### config.mk
export PLATFORM = ihp-sg13g2
export DESIGN_NAME = awg_cmd_ctrl_flat
export DESIGN_NICKNAME = d
export VERILOG_FILES = /design/src/rtl/awg_cmd_ctrl_if.sv /design/src/rtl/awg_cmd_ctrl.sv /design/src/flat_wrapper.sv
export SDC_FILE = /design/constraint.sdc
export NUM_CORES = 1
export LEC_CHECK = 0
export BUFFER_PORTS_ARGS = -buffer_cell sg13g2_buf_2
export CAP_MARGIN = 0
export CORE_AREA = 18 18 129 159
export CTS_CLUSTER_SIZE = 7
export DETAILED_ROUTE_END_ITERATION = 16
export DIE_AREA = 0 0 147 177
export PLACE_DENSITY = 0.93
export SLEW_MARGIN = 25
export SYNTH_ARGS = -nofsm -noshare
export SYNTH_HDL_FRONTEND = slang
export SYNTH_SLANG_ARGS = --single-unit
### constraint.sdc
create_clock -name i_clk -period 4.2 [get_ports i_clk]
set_input_delay 0 -clock i_clk [delete_from_list [all_inputs] [get_ports i_clk]]
set_output_delay 0 -clock i_clk [all_outputs]
set_load 0.02 [all_outputs]
### src/rtl/awg_cmd_ctrl_if.sv
// Byte-stream command interface between the UART receiver and awg_cmd_ctrl.
// cmd_valid is a one-cycle strobe qualifying the ASCII byte on cmd.
interface awg_cmd_ctrl_if;
  logic       cmd_valid;
  logic [7:0] cmd;

  modport master (output cmd_valid, output cmd);
  modport slave  (input  cmd_valid, input  cmd);
endinterface

### src/rtl/awg_cmd_ctrl.sv
// Multi-channel AWG command decoder and parameter register bank.
// Optional macro SWEEP_EN builds the sweep tick divider and per-channel frequency sweep.
module awg_cmd_ctrl #(
  parameter int NCH        = 2,
  parameter int STATE_W    = 5,
  parameter int FREQ_W     = 12,
  parameter int AMP_W      = 8,
  parameter int PHASE_W    = 8,
  parameter int DEF_STATE  = 3,
  parameter int DEF_FREQ   = 1000,
  parameter int DEF_AMP    = 50,
  parameter int DEF_PHASE  = 50,
  parameter int SWEEP_STEP = 100,
  parameter int FREQ_MAX   = 4000,
  parameter int TICK_DIV   = 50000000,
  localparam int CH_W      = (NCH > 1) ? $clog2(NCH) : 1
) (
  input  logic                       i_clk,
  input  logic                       i_rst,
  awg_cmd_ctrl_if.slave              cmd_if,
  output logic [NCH*STATE_W-1:0]     o_state,
  output logic [NCH*FREQ_W-1:0]      o_freq,
  output logic [NCH*AMP_W-1:0]       o_amp,
  output logic [NCH*PHASE_W-1:0]     o_phase,
  output logic [CH_W-1:0]            o_cur_ch,
  output logic                       o_entry_busy,
  output logic                       o_err
);
  localparam int MAXW_FA = (FREQ_W > AMP_W) ? FREQ_W : AMP_W;
  localparam int MAXW    = (MAXW_FA > PHASE_W) ? MAXW_FA : PHASE_W;
  // Four spare bits keep acc*10+9 from overflowing before saturation.
  localparam int ACC_W   = MAXW + 4;
  localparam logic [ACC_W-1:0] FREQ_ALL1  = ACC_W'((2**FREQ_W) - 1);
  localparam logic [ACC_W-1:0] AMP_ALL1   = ACC_W'((2**AMP_W) - 1);
  localparam logic [ACC_W-1:0] PHASE_ALL1 = ACC_W'((2**PHASE_W) - 1);

  typedef enum logic [1:0] {S_IDLE, S_CH_SEL, S_NUM} fsm_t;
  typedef enum logic [1:0] {F_FREQ, F_AMP, F_PHASE} field_t;

  fsm_t               r_fsm, w_fsm_next;
  field_t             r_field, w_field_val;
  logic [ACC_W-1:0]   r_acc, w_acc_max, w_acc_prod, w_acc_sat;
  logic [CH_W-1:0]    r_cur_ch;
  logic               r_err;

  logic               w_err, w_set_wave, w_ch_load, w_field_load, w_acc_step, w_commit, w_toggle;
  logic [STATE_W-1:0] w_wave_val;
  logic               w_is_digit;
  logic [3:0]         w_digit;

  assign w_is_digit = (cmd_if.cmd >= 8'h30) && (cmd_if.cmd <= 8'h39);
  assign w_digit    = cmd_if.cmd[3:0];

  always_comb begin
    case (r_field)
      F_AMP:   w_acc_max = AMP_ALL1;
      F_PHASE: w_acc_max = PHASE_ALL1;
      default: w_acc_max = FREQ_ALL1;
    endcase
  end

  assign w_acc_prod = r_acc * ACC_W'(10) + ACC_W'(w_digit);
  assign w_acc_sat  = (w_acc_prod > w_acc_max) ? w_acc_max : w_acc_prod;

  always_ff @(posedge i_clk) begin
    if (i_rst) r_fsm <= S_IDLE;
    else       r_fsm <= w_fsm_next;
  end

  always_comb begin
    w_fsm_next   = r_fsm;
    w_err        = 1'b0;
    w_set_wave   = 1'b0;
    w_wave_val   = '0;
    w_ch_load    = 1'b0;
    w_field_load = 1'b0;
    w_field_val  = r_field;
    w_acc_step   = 1'b0;
    w_commit     = 1'b0;
    w_toggle     = 1'b0;
    if (cmd_if.cmd_valid) begin
      case (r_fsm)
        S_IDLE: begin
          if (w_is_digit && (w_digit <= 4'd4)) begin
            w_set_wave = 1'b1;
            w_wave_val = (w_digit == 4'd0) ? STATE_W'(10) : STATE_W'(w_digit - 4'd1);
          end else begin
            case (cmd_if.cmd)
              "c": w_fsm_next = S_CH_SEL;
              "f": begin w_field_load = 1'b1; w_field_val = F_FREQ;  w_fsm_next = S_NUM; end
              "a": begin w_field_load = 1'b1; w_field_val = F_AMP;   w_fsm_next = S_NUM; end
              "p": begin w_field_load = 1'b1; w_field_val = F_PHASE; w_fsm_next = S_NUM; end
`ifdef SWEEP_EN
              "s": w_toggle = 1'b1;
`endif
              default: w_err = 1'b1;
            endcase
          end
        end
        S_CH_SEL: begin
          w_fsm_next = S_IDLE;
          if (w_is_digit && (32'(w_digit) < NCH)) w_ch_load = 1'b1;
          else                                    w_err     = 1'b1;
        end
        S_NUM: begin
          if (w_is_digit) begin
            w_acc_step = 1'b1;
          end else begin
            w_fsm_next = S_IDLE;
            if (cmd_if.cmd == 8'h0D)      w_commit = 1'b1;
            else if (cmd_if.cmd != 8'h1B) w_err    = 1'b1;
          end
        end
        default: w_fsm_next = S_IDLE;
      endcase
    end
  end

  always_ff @(posedge i_clk) begin
    if (i_rst) begin
      r_cur_ch <= '0;
      r_field  <= F_FREQ;
      r_acc    <= '0;
      r_err    <= 1'b0;
    end else begin
      r_err <= w_err;
      if (w_ch_load)    r_cur_ch <= w_digit[CH_W-1:0];
      if (w_field_load) begin
        r_field <= w_field_val;
        r_acc   <= '0;
      end else if (w_acc_step) begin
        r_acc <= w_acc_sat;
      end
    end
  end

`ifdef SWEEP_EN
  localparam int TICK_W = (TICK_DIV > 1) ? $clog2(TICK_DIV) : 1;
  logic [TICK_W-1:0] r_tick_cnt;
  logic              w_tick;
  assign w_tick = (r_tick_cnt == TICK_W'(TICK_DIV - 1));

  always_ff @(posedge i_clk) begin
    if (i_rst || w_tick) r_tick_cnt <= '0;
    else                 r_tick_cnt <= r_tick_cnt + 1'b1;
  end
`endif

  genvar gi;
  generate
    for (gi = 0; gi < NCH; gi++) begin : g_ch
      logic [STATE_W-1:0] r_state;
      logic [FREQ_W-1:0]  r_freq;
      logic [AMP_W-1:0]   r_amp;
      logic [PHASE_W-1:0] r_phase;
      logic               w_sel;
      assign w_sel = (r_cur_ch == CH_W'(gi));
`ifdef SWEEP_EN
      localparam int FW1 = FREQ_W + 1;
      logic              r_sweep;
      logic [FREQ_W:0]   w_sum;
      logic [FREQ_W-1:0] w_swept;
      assign w_sum   = {1'b0, r_freq} + FW1'(SWEEP_STEP);
      assign w_swept = (w_sum[FREQ_W] || (w_sum > FW1'(FREQ_MAX))) ? FREQ_W'(DEF_FREQ) : w_sum[FREQ_W-1:0];

      always_ff @(posedge i_clk) begin
        if (i_rst)                  r_sweep <= 1'b0;
        else if (w_toggle && w_sel) r_sweep <= ~r_sweep;
      end
`endif

      // A freq commit on a tick cycle takes priority over that channel's sweep step.
      always_ff @(posedge i_clk) begin
        if (i_rst) begin
          r_state <= STATE_W'(DEF_STATE);
          r_freq  <= FREQ_W'(DEF_FREQ);
          r_amp   <= AMP_W'(DEF_AMP);
          r_phase <= PHASE_W'(DEF_PHASE);
        end else begin
          if (w_set_wave && w_sel) r_state <= w_wave_val;
          if (w_commit && w_sel && (r_field == F_AMP))   r_amp   <= r_acc[AMP_W-1:0];
          if (w_commit && w_sel && (r_field == F_PHASE)) r_phase <= r_acc[PHASE_W-1:0];
          if (w_commit && w_sel && (r_field == F_FREQ))  r_freq  <= r_acc[FREQ_W-1:0];
`ifdef SWEEP_EN
          else if (w_tick && r_sweep)                    r_freq  <= w_swept;
`endif
        end
      end

      assign o_state[gi*STATE_W +: STATE_W] = r_state;
      assign o_freq[gi*FREQ_W +: FREQ_W]    = r_freq;
      assign o_amp[gi*AMP_W +: AMP_W]       = r_amp;
      assign o_phase[gi*PHASE_W +: PHASE_W] = r_phase;
    end
  endgenerate

  assign o_cur_ch     = r_cur_ch;
  assign o_entry_busy = (r_fsm != S_IDLE);
  assign o_err        = r_err;
endmodule

### src/flat_wrapper.sv
// flat-port wrapper written by rule: the top's interface ports become plain ports
module awg_cmd_ctrl_flat 
#(
  parameter int NCH        = 2,
  parameter int STATE_W    = 5,
  parameter int FREQ_W     = 12,
  parameter int AMP_W      = 8,
  parameter int PHASE_W    = 8,
  parameter int DEF_STATE  = 3,
  parameter int DEF_FREQ   = 1000,
  parameter int DEF_AMP    = 50,
  parameter int DEF_PHASE  = 50,
  parameter int SWEEP_STEP = 100,
  parameter int FREQ_MAX   = 4000,
  parameter int TICK_DIV   = 50000000,
  localparam int CH_W      = (NCH > 1) ? $clog2(NCH) : 1
)
  (i_clk, i_rst, o_state, o_freq, o_amp, o_phase, o_cur_ch, o_entry_busy, o_err, cmd_if_cmd_valid, cmd_if_cmd);
  awg_cmd_ctrl_if cmd_if_i ();
  input  logic i_clk;
  input  logic i_rst;
  output logic [NCH*STATE_W-1:0] o_state;
  output logic [NCH*FREQ_W-1:0] o_freq;
  output logic [NCH*AMP_W-1:0] o_amp;
  output logic [NCH*PHASE_W-1:0] o_phase;
  output logic [CH_W-1:0] o_cur_ch;
  output logic o_entry_busy;
  output logic o_err;
  input wire logic [$bits(cmd_if_i.cmd_valid)-1:0] cmd_if_cmd_valid;
  input wire logic [$bits(cmd_if_i.cmd)-1:0] cmd_if_cmd;
  assign cmd_if_i.cmd_valid = cmd_if_cmd_valid;
  assign cmd_if_i.cmd = cmd_if_cmd;
  awg_cmd_ctrl #(.NCH(NCH), .STATE_W(STATE_W), .FREQ_W(FREQ_W), .AMP_W(AMP_W), .PHASE_W(PHASE_W), .DEF_STATE(DEF_STATE), .DEF_FREQ(DEF_FREQ), .DEF_AMP(DEF_AMP), .DEF_PHASE(DEF_PHASE), .SWEEP_STEP(SWEEP_STEP), .FREQ_MAX(FREQ_MAX), .TICK_DIV(TICK_DIV)) u_core (.i_clk(i_clk), .i_rst(i_rst), .cmd_if(cmd_if_i), .o_state(o_state), .o_freq(o_freq), .o_amp(o_amp), .o_phase(o_phase), .o_cur_ch(o_cur_ch), .o_entry_busy(o_entry_busy), .o_err(o_err));
endmodule
# Word-level counts from Yosys, hierarchy flattened
# Index checks and enable logic that the tools add are counted.
word_totals:
  ff_bits: 88
op_classes:
  addsub: 2
  mul: 1
  order_cmp: 5
  eq_ne: 13
  n_mux: 35
  n_bitwise: 3
  reduce_logical: 25
op_table:
  columns: ["operator", "count"]
  rows:
  - ["$eq 8x7->1 const B", 4]
  - ["$mux 1", 23]
  - ["$mux 5", 4]
  - ["$add 16x4->16", 1]
  - ["$gt 16x12->1", 1]
  - ["$mul 16x3->15 const B", 1]
  - ["$mux 16", 1]
  - ["$logic_and 1x1->1", 13]
  - ["$mux 12", 1]
  - ["$eq 8x4->1 const B", 1]
  - ["$ge 8x6->1 const B", 1]
  - ["$le 8x6->1 const B", 1]
  - ["$ne 8x5->1 const B", 1]
  - ["$pmux 2 s2", 2]
  - ["$pmux 2 s3", 1]
  - ["$reduce_or 2->1", 3]
  - ["$reduce_and 5->1", 1]
  - ["$sub 4x1->5 const B", 1]
  - ["$eq 2x1->1 const B", 2]
  - ["$eq 2x2->1 const B", 2]
  - ["$le 4x3->1 const B", 1]
  - ["$logic_not 2->1", 2]
  - ["$logic_not 4->1", 1]
  - ["$lt 4x2->1 const B", 1]
  - ["other kinds (10)", 14]

# Longest topological paths before layout
# Gate-level depths: netlist of the first run.
depth:
  depth_word: 7
  ltp_mapped: 12
  depth_no_buf: 9

# Worst setup path before layout of the first run
# No wires, ideal clock.
synth_path:
  path_type: "reg-to-reg"
  startpoint: "register u_core.r_acc[5]"
  endpoint: "register u_core.r_acc[10]"
  arrival_time_ns: 1.510
  required_ns: 4.084
  setup_slack_ns: 2.574
  stages_incl_launch_ff: 11
  path_buffers: 1
  cell_sequence: "dfrbpq_1 buf_8 xor2_1 xnor2_1 nand2_1 o21ai_1 xor2_1 and4_1 a22oi_1 nor4_1 or2_1"
synth_between:
  elab_chain_len: 4
synth_lines:
  columns: ["item", "line_no", "text"]
  rows:
  - ["start, declared", "awg_cmd_ctrl.sv:42", "logic [ACC_W-1:0] r_acc, w_acc_max, w_acc_prod, w_acc_sat;"]
  - ["start signal, assigned", "awg_cmd_ctrl.sv:132", "r_acc <= w_acc_sat;"]
  - ["$mul 16x3->15 (*)", "awg_cmd_ctrl.sv:62", "assign w_acc_prod = r_acc * ACC_W'(10) + ACC_W'(w_digit);"]
  - ["$add 16x4->16 (*)", "awg_cmd_ctrl.sv:62", null]
  - ["$gt 16x12->1", "awg_cmd_ctrl.sv:63", "assign w_acc_sat = (w_acc_prod > w_acc_max) ? w_acc_max : w_acc_prod;"]
  - ["$mux 16 (*)", "awg_cmd_ctrl.sv:63", null]
# Every way passes the cells marked *; elsewhere a longest branch is shown, timed or not.
# A chain may end at the register's enable or synchronous reset.

# Worst setup path after layout of the first run
layout_path:
  startpoint: "register u_core.r_acc[4]"
  endpoint: "register u_core.r_acc[7]"
# Same word-level chain as after synthesis.

==> flow_summary.yaml, run 1 <==
outcome:
  run_status: "finished with violations"
  failed_checks: "fanout limit"
layout:
  final_net_count: 795
  final_layout_size_suffix_gt1_share_pct: 13.04
  post_layout_cell_count: 782
  fill_cells: 686
  synthToLayoutAreaGrowth_pct: 19.22
  multi_input_combinational_cell_area_um2: 4551
  seq_area_um2: 3919
  antenna_cells: 0
setup_path:
  worst_path_dominant_cell_family: "simple AND/OR/NAND/NOR gates"
  regToRegStartpoint: "u_core.r_acc[4]"
  criticalPathCategory: "register to register"
  path_buf_inv: 3
  timing.critical_path.to_type: "register"
  r2r_setup_slack_ns: 1.75
  startpoint_class: "register"
  critical-path-slowest-cell: "nor4_2"
  reg2reg_depth: 12
  cp_slowest_stage_delay_ns: 0.25
  critical_path.cell_chain: "buf_1, buf_1, buf_1, nor2b_1, a221oi_1, nor4_2, xnor2_1, nor2_1, nand4_1, a22oi_1, nor2_2, a21oi_1"
  required_ns: 4.36
  reg2reg_to: "u_core.r_acc[7]"
  critPathMostFrequentCell: "buf_1"
  worst-endpoint-arrival_ns: 2.61
  critPathMaxFanout: 8
pwr:
  peakVddDrop_mv: 2.764
  p_leak_uw: 0.3517
  pwr_density_cell_nw_per_um2: 167.4
worst_hold_path:
  hold_path.startpoint: "cmd_if_cmd[6]"
  hold_class: "input port to register"
  worst_hold_path.endpoint: "u_core.r_field[1]"
  worstHoldPathCells: 5
sta:
  final.period_utilization_pct: 58.38
  timing.setup.tns_ns: 0
  worst_case_headroom_to_the_max_slew_limit_pct: 86.25
  setup_viol: 0
  drv_fanout: 1
  finalWorstSetupSlack_ns: 1.748
  grt_setup_unrepaired: "no"
  finalMaxSlewViolations: 0
  hold_viol: 0
  achievable-frequency_mhz: 407.8
  finalCriticalPeriod_ns: 2.452
  tightestPinTransition_ns: 0.3447
  skew_ns: 0.01443
yosys:
  yosysSeqAreaShare_pct: 42.45
  synth_flop_cell: "dfrbpq_1"
  ys_types: 40
  synthesis.yosys.warnings: 1
  netlist_area_um2: 9232
  syn_area_per_cell_um2: 15.08
  postSynthRegisterBits: 80
  syn_inst: 612
clock_tree:
  number_of_sinks_on_the_clock_net: 80
  cts-htree-levels: 4
  postCtsSetupBuffers: 0
  clock_tree.root_cell: "buf_8"
  clk-insertion-delay-late_ns: 0.30
  clock_tree.buffer_depth: 2
  path_clk_slew_ns: 0.03
  cts_buffers: 17
  cts-resized-gates: 0
  ctsHoldBuffers: 4
  cts_tree: "built"
detailed_routing:
  drt_iter0_drc: 460
  detail_route.first_pass.iterations: 5
  routed_wire_length_mm: 18.78
  route.metal4.wl_mm: 1.268
  via_per_inst: 6.055
  vias: 4735
  wl_metal3_mm: 6.985
  remaining_drc_errors: 0
  routedLengthmetal2_mm: 10.48
  drtAntennaViolNets: 0
  routedWlPerCell_um: 24.01
global_routing:
  track_usage_pct: 10.15
  grt_start_max_net_pins: 17
  antenna_violations_before_repair: 0
  grt_util_metal4_pct: 0.5906
  grt.metal3_usage_pct: 13.01
  top_usage_layer: "Metal2"
  global_route_wire_length_before_repair_mm: 30.01
  grt.metal2_usage_pct: 29.15
  via_count_of_the_first_global_routing_pass: 4628
  overflow: 0
floorplan:
  floorplan.io_pins: 80
  die_outline_area_um2: 26020
  die_width_um: 147
  core.rowCount: 37
  tap-cell-count: 0
  start_util_pct: 59.79
  coreArea_um2: 15440
  die_h_um: 177
placement:
  globalplace.congestion: 0.5165
  placed_cells: 761
  place.detailed.hpwl_mm: 14.77
  place_worst_setup_slack_ns: 1.876
  port_buffers: 75
run:
  maxCapViolations: 0
## worst max-delay path by stage
| stage | start | to | slack, ns | cells past startpoint |
|---|---|---|---|---|
| detailed placement | u_core.r_acc[4] | u_core.r_acc[7] | 1.88 | 12 |
| global route | u_core.r_acc[4] | u_core.r_acc[7] | 1.54 | 12 |
| CTS | u_core.r_acc[4] | u_core.r_acc[7] | 1.83 | 12 |
| global placement | u_core.r_acc[5] | u_core.r_acc[0] | 2.06 | 11 |
| floorplan | u_core.r_acc[5] | u_core.r_acc[10] | 2.57 | 10 |
| finish | u_core.r_acc[4] | u_core.r_acc[7] | 1.75 | 12 |
## state kept, by name (all words and copies together) (netlist names)
name,flops
u_core.o_err,1
u_core.r_field,2
u_core.g_ch.r_freq,24
u_core.o_cur_ch,1
u_core.g_ch.r_amp,16
u_core.r_acc,12
u_core.g_ch.r_phase,16
u_core.r_fsm,2
u_core.g_ch.r_state,6
## report_power, final
group | internal, uW | total (uW) | switching, uW
registers | 993 | 994 | 0.231
clock network | 569 | 808 | 238
logic | 11.9 | 40.9 | 28.9
## routing by layer
layer | vias up | share of wire, %
Metal1 | 2361 | -
Metal2 | 2137 | 56
Metal3 | 227 | 37
Metal4 | 10 | 6.8
Metal5 | - | 0.26
## cell usage after synthesis (all sizes together) (10+ instances only)
library cell | n | area [um^2]
a21o | 10 | 127.0
a21oi | 72 | 664.1
and2 | 11 | 99.79
buf | 57 | 664.1
dfrbpq | 80 | 3919
inv | 12 | 68.95
mux2 | 23 | 419.1
nand2 | 91 | 660.4
nand2b | 23 | 214.1
nand3 | 17 | 154.2
nor2 | 36 | 264.9
nor3 | 14 | 134.3
o21ai | 32 | 290.3
or2 | 46 | 417.3
xnor2 | 19 | 275.8
xor2 | 14 | 203.2
## placed cells by master (no fill, tap or decap), types with 2 or more instances in the layout
cell,n
a21o_1,10
a21oi_1,70
a21oi_2,2
a221oi_1,3
a22oi_1,7
and2_1,11
and3_1,6
and4_1,2
buf_1,50
buf_16,16
buf_2,75
dfrbpq_1,80
dlygate4sd3_1,4
inv_1,10
inv_2,2
mux2_1,22
nand2_1,91
nand2b_1,22
nand3_1,17
nand3b_1,7
nand4_1,6
nor2_1,35
nor2b_1,7
nor3_1,13
nor4_1,5
o21ai_1,32
or2_1,46
or3_1,5
or4_1,2
tiehi,80
tielo,4
xnor2_1,19
xor2_1,14
## area by class of cell
cell class	instances	share of cell area, %
multi-input cells	460	41.34
tie cells	84	5.539
inverters	12	0.6264
clock buffers	17	6.808
flip-flops and latches	80	35.61
repair buffers	129	10.07
## tightest hold or removal path, delay by kind of cell
kind            cells  cell delay, ns
simple gates        3            0.15
buf+inv             1            0.06
compound gates      1            0.06
## logic make-up (layout without fill, tap and decap cells)
logic type / Yosys count / after routing / share of synthesized area [%]
other: 2 / 84 / 0.1572
XOR/XNOR: 33 / 33 / 5.189
multiplexers: 23 / 23 / 4.540
buffers and inverters: 70 / 158 / 8.098
AND/OR/NAND/NOR: 280 / 280 / 26.55
flip-flops: 80 / 80 / 42.45
AO/OA/AOI/OAI: 124 / 124 / 13.01
## stage by stage
step	util [%]	power (uW)	area, um^2	hold slack, ns
2_1_floorplan	-	1031	9827	0.1247
3_3_place_gp	66.00	1037	10190	0.1737
3_5_place_dp	66.00	1038	10190	0.1816
4_1_cts	71.28	1850	11010	0.01363
5_1_grt	71.28	1893	11010	0.03135
6_report	71.28	1842	11010	0.02187
Note: power is estimated with default switching activity, not from simulation.
==> run 2, diff against run 1 <==
ABC_AREA = 1   (was not set)
CORE_AREA = 18 18 132 163   (was 18 18 129 159)
DIE_AREA = 0 0 150 181   (was 0 0 147 177)
PLACE_DENSITY = 0.84   (was 0.93)
clock period = 2.2 ns   (was 4.2 ns; I/O delays follow)
==> run 2 against run 1 <==
Net effect: the flow still finishes with violations (fanout limit); clock power grew 91%; cell count shrank 5.4%; power grew 91%; combinational power grew 120%; highest routed layer unchanged.
==> flow_summary.yaml, run 2 <==
outcome:
  run_status: "finished with violations"
  failed_checks: "fanout limit"
setup_path:
  criticalPathCategory: "register to register"
  worst_path_dominant_cell_family: "simple AND/OR/NAND/NOR gates"
  required_ns: 2.37
  critical_path.cell_chain: "xor2_1, nand2_2, buf_1, buf_1, xnor2_1, nand2_2, nor2b_2, nor2b_2, nand2_2, xor2_1, nor2_1, a21oi_2, nor3_2, nand2_2, buf_2, nor3_1, nor3_1"
  critical-path-slowest-cell: "dfrbpq_2"
  critPathMaxFanout: 6
  worst-endpoint-arrival_ns: 2.24
  startpoint_class: "register"
  critPathMostFrequentCell: "nand2_2"
  timing.critical_path.to_type: "register"
  path_buf_inv: 3
  cp_slowest_stage_delay_ns: 0.21
detailed_routing:
  remaining_drc_errors: 0
  drt_iter0_drc: 306
  routed_wire_length_mm: 16.32
  detail_route.first_pass.iterations: 4
  via_per_inst: 5.528
  vias: 4091
  routedWlPerCell_um: 22.05
  drtAntennaViolNets: 0
yosys:
  synthTopCellsByCount: "dfrbpq_1 (80), a21oi_1 (75), inv_1 (74), o21ai_1 (71)"
  synth_flop_cell: "dfrbpq_1"
  post_synth_xor_area_fraction_pct: 5.776
  synth_comb_area_leader: "simple AND/OR/NAND/NOR gates"
  yosys.area.top_type: "dfrbpq_1"
  netlist.area_leader.share_pct: 48.74
  postSynthRegisterBits: 80
  synthesis.yosys.warnings: 1
  synth_simple_gate_area_share_pct: 18.39
  dominant_cell_by_count_in_the_synthesized_netlist: "dfrbpq_1"
  syn_area_per_cell_um2: 14.62
  complex_gate_fraction_of_the_synthesized_area_pct: 16.97
  yosysSeqAreaShare_pct: 48.74
  ys_types: 30
  share_of_synthesized_area_spent_on_multiplexers_pct: 0
  syn_inst: 550
  netlist_area_um2: 8041
  synthTopCellsByArea: "dfrbpq_1 (49%), a21oi_1 (8.5%), o21ai_1 (8.0%)"
layout:
  final_layout_size_suffix_gt1_share_pct: 16.22
  multi_input_combinational_cell_area_um2: 3328
  synthToLayoutAreaGrowth_pct: 26.11
  postLayoutCoreUtil_pct: 62.06
  layout_commonest_cell: "tiehi"
  final_net_count: 753
  register_with_the_highest_flop_count: "u_core.g_ch.r_freq"
  antenna_cells: 0
  seq_area_um2: 3928
  mostFrequentLayoutCells: "tiehi (80), buf_2 (78), dfrbpq_1 (75)"
  fill_cells: 842
  largest_registers: "u_core.g_ch.r_freq x24, u_core.g_ch.r_amp x16, u_core.g_ch.r_phase x16"
  largest_register_ff_count: 24
global_routing:
  via_count_of_the_first_global_routing_pass: 3990
  track_usage_pct: 8.259
  overflow: 0
  antenna_violations_before_repair: 0
  grt_start_max_net_pins: 17
  global_route_wire_length_before_repair_mm: 25.69
clock_tree:
  cts-htree-levels: 4
  number_of_sinks_on_the_clock_net: 80
  cts_buffers: 17
  cts_tree: "built"
  clock_tree.buffer_depth: 2
  path_clk_slew_ns: 0.03
  clk-insertion-delay-late_ns: 0.30
  clock_tree.root_cell: "buf_8"
sta:
  skew_ns: 0.006634
  worst_case_headroom_to_the_max_slew_limit_pct: 83.38
  finalMaxSlewViolations: 0
  finalCriticalPeriod_ns: 2.070
  grt_setup_unrepaired: "yes"
  tightestPinTransition_ns: 0.4166
  drv_fanout: 1
  timing.setup.tns_ns: 0
  final.period_utilization_pct: 94.11
  setup_viol: 0
  achievable-frequency_mhz: 483.0
  hold_viol: 0
run:
  maxCapViolations: 0
placement:
  place.detailed.hpwl_mm: 12.63
  port_buffers: 75
  globalplace.congestion: 0.5322
pwr:
  pwr_density_cell_nw_per_um2: 347.6
  p_total_uw: 3525
  p_leak_uw: 0.4494
  peakVddDrop_mv: 3.190
floorplan:
  floorplan.io_pins: 80
  coreArea_um2: 16340
  tap-cell-count: 0
  die_width_um: 150
  start_util_pct: 49.21
  die_outline_area_um2: 27150
  die_h_um: 181
  core.rowCount: 38
worst_hold_path:
  hold_class: "input port to register"
==> run 2: cell count changes after synthesis, sizes merged, moves of 13 or more <==
cell,before,now
buf,57,37
or2,46,0
inv,12,74
o21ai,32,71
nand2b,23,8
mux2,23,0
nor3,14,27
nand2,91,53
==> run 2: final cells by class <==
class	instances	area share [%]
Tie cell	84	6.012
Sequential cell	80	38.74
Clock buffer	17	7.389
Multi-Input combinational cell	357	32.81
Inverter	74	3.972
Timing Repair Buffer	128	11.08
==> run 2: power by group <==
part | total [uW] | switching (uW) | internal, uW
clock network | 1540 | 451 | 1090
logic | 88.2 | 63.7 | 24.4
registers | 1900 | 0.774 | 1900
==> run 2: layer usage <==
layer	GRT usage [%]	up-vias	routed length (um)	part of all wire, %
Metal1	-	2136	-	-
Metal2	22.42	1814	9194	56
Metal3	11.43	139	6272	38
Metal4	0.2288	2	834	5.1
Metal5	0	-	16	0.098
==> run 2: kinds of logic after synthesis <==
group / after synthesis
buffers and inverters: 111
AO/OA/AOI/OAI: 149
flip-flops: 80
XOR/XNOR: 32
AND/OR/NAND/NOR: 176
other: 2
==> run 2: worst reg2reg max path: stages, from the launching register on <==
cell      delay (ns)
dfrbpq_2        0.21
xor2_1          0.17
nand2_2         0.10
buf_1           0.09
buf_1           0.08
xnor2_1         0.12
nand2_2         0.11
nor2b_2         0.07
nor2b_2         0.14
nand2_2         0.08
xor2_1          0.12
nor2_1          0.09
a21oi_2         0.07
nor3_2          0.12
nand2_2         0.11
buf_2           0.12
nor3_1          0.10
nor3_1          0.05
==> run 2: timing repair <==
action,4_1_cts,5_1_grt
gates resized for setup,0,13
hold buffers,5,0
endpoints found under the hold margin,7,0
setup buffers,0,11
setup endpoints to repair,0,12
==> run 2: final timing paths <==
path,from,endpoint,slack (ns),cells past startpoint
hold / removal,cmd_if_cmd[4],u_core.r_field[1],0.02,5
setup reg to reg,u_core.r_acc[3],u_core.r_acc[5],0.13,17
hold reg to reg,u_core.g_ch[1].r_freq[7],u_core.g_ch[1].r_freq[7],0.30,2
setup / recovery,u_core.r_acc[3],u_core.r_acc[5],0.13,17
==> run 2: metrics by stage <==
stage          std cells  worst slack (ns)  area (um^2)  hold WS, ns
6_report             740            0.1297        10140      0.02175
5_1_grt              740          -0.08583        10140      0.04352
4_1_cts              729          0.005925        10020      0.01024
3_5_place_dp         707           0.06563         9192       0.1936
3_3_place_gp         707            0.1973         9192       0.1855
2_1_floorplan        632            0.2498         8637      0.08953
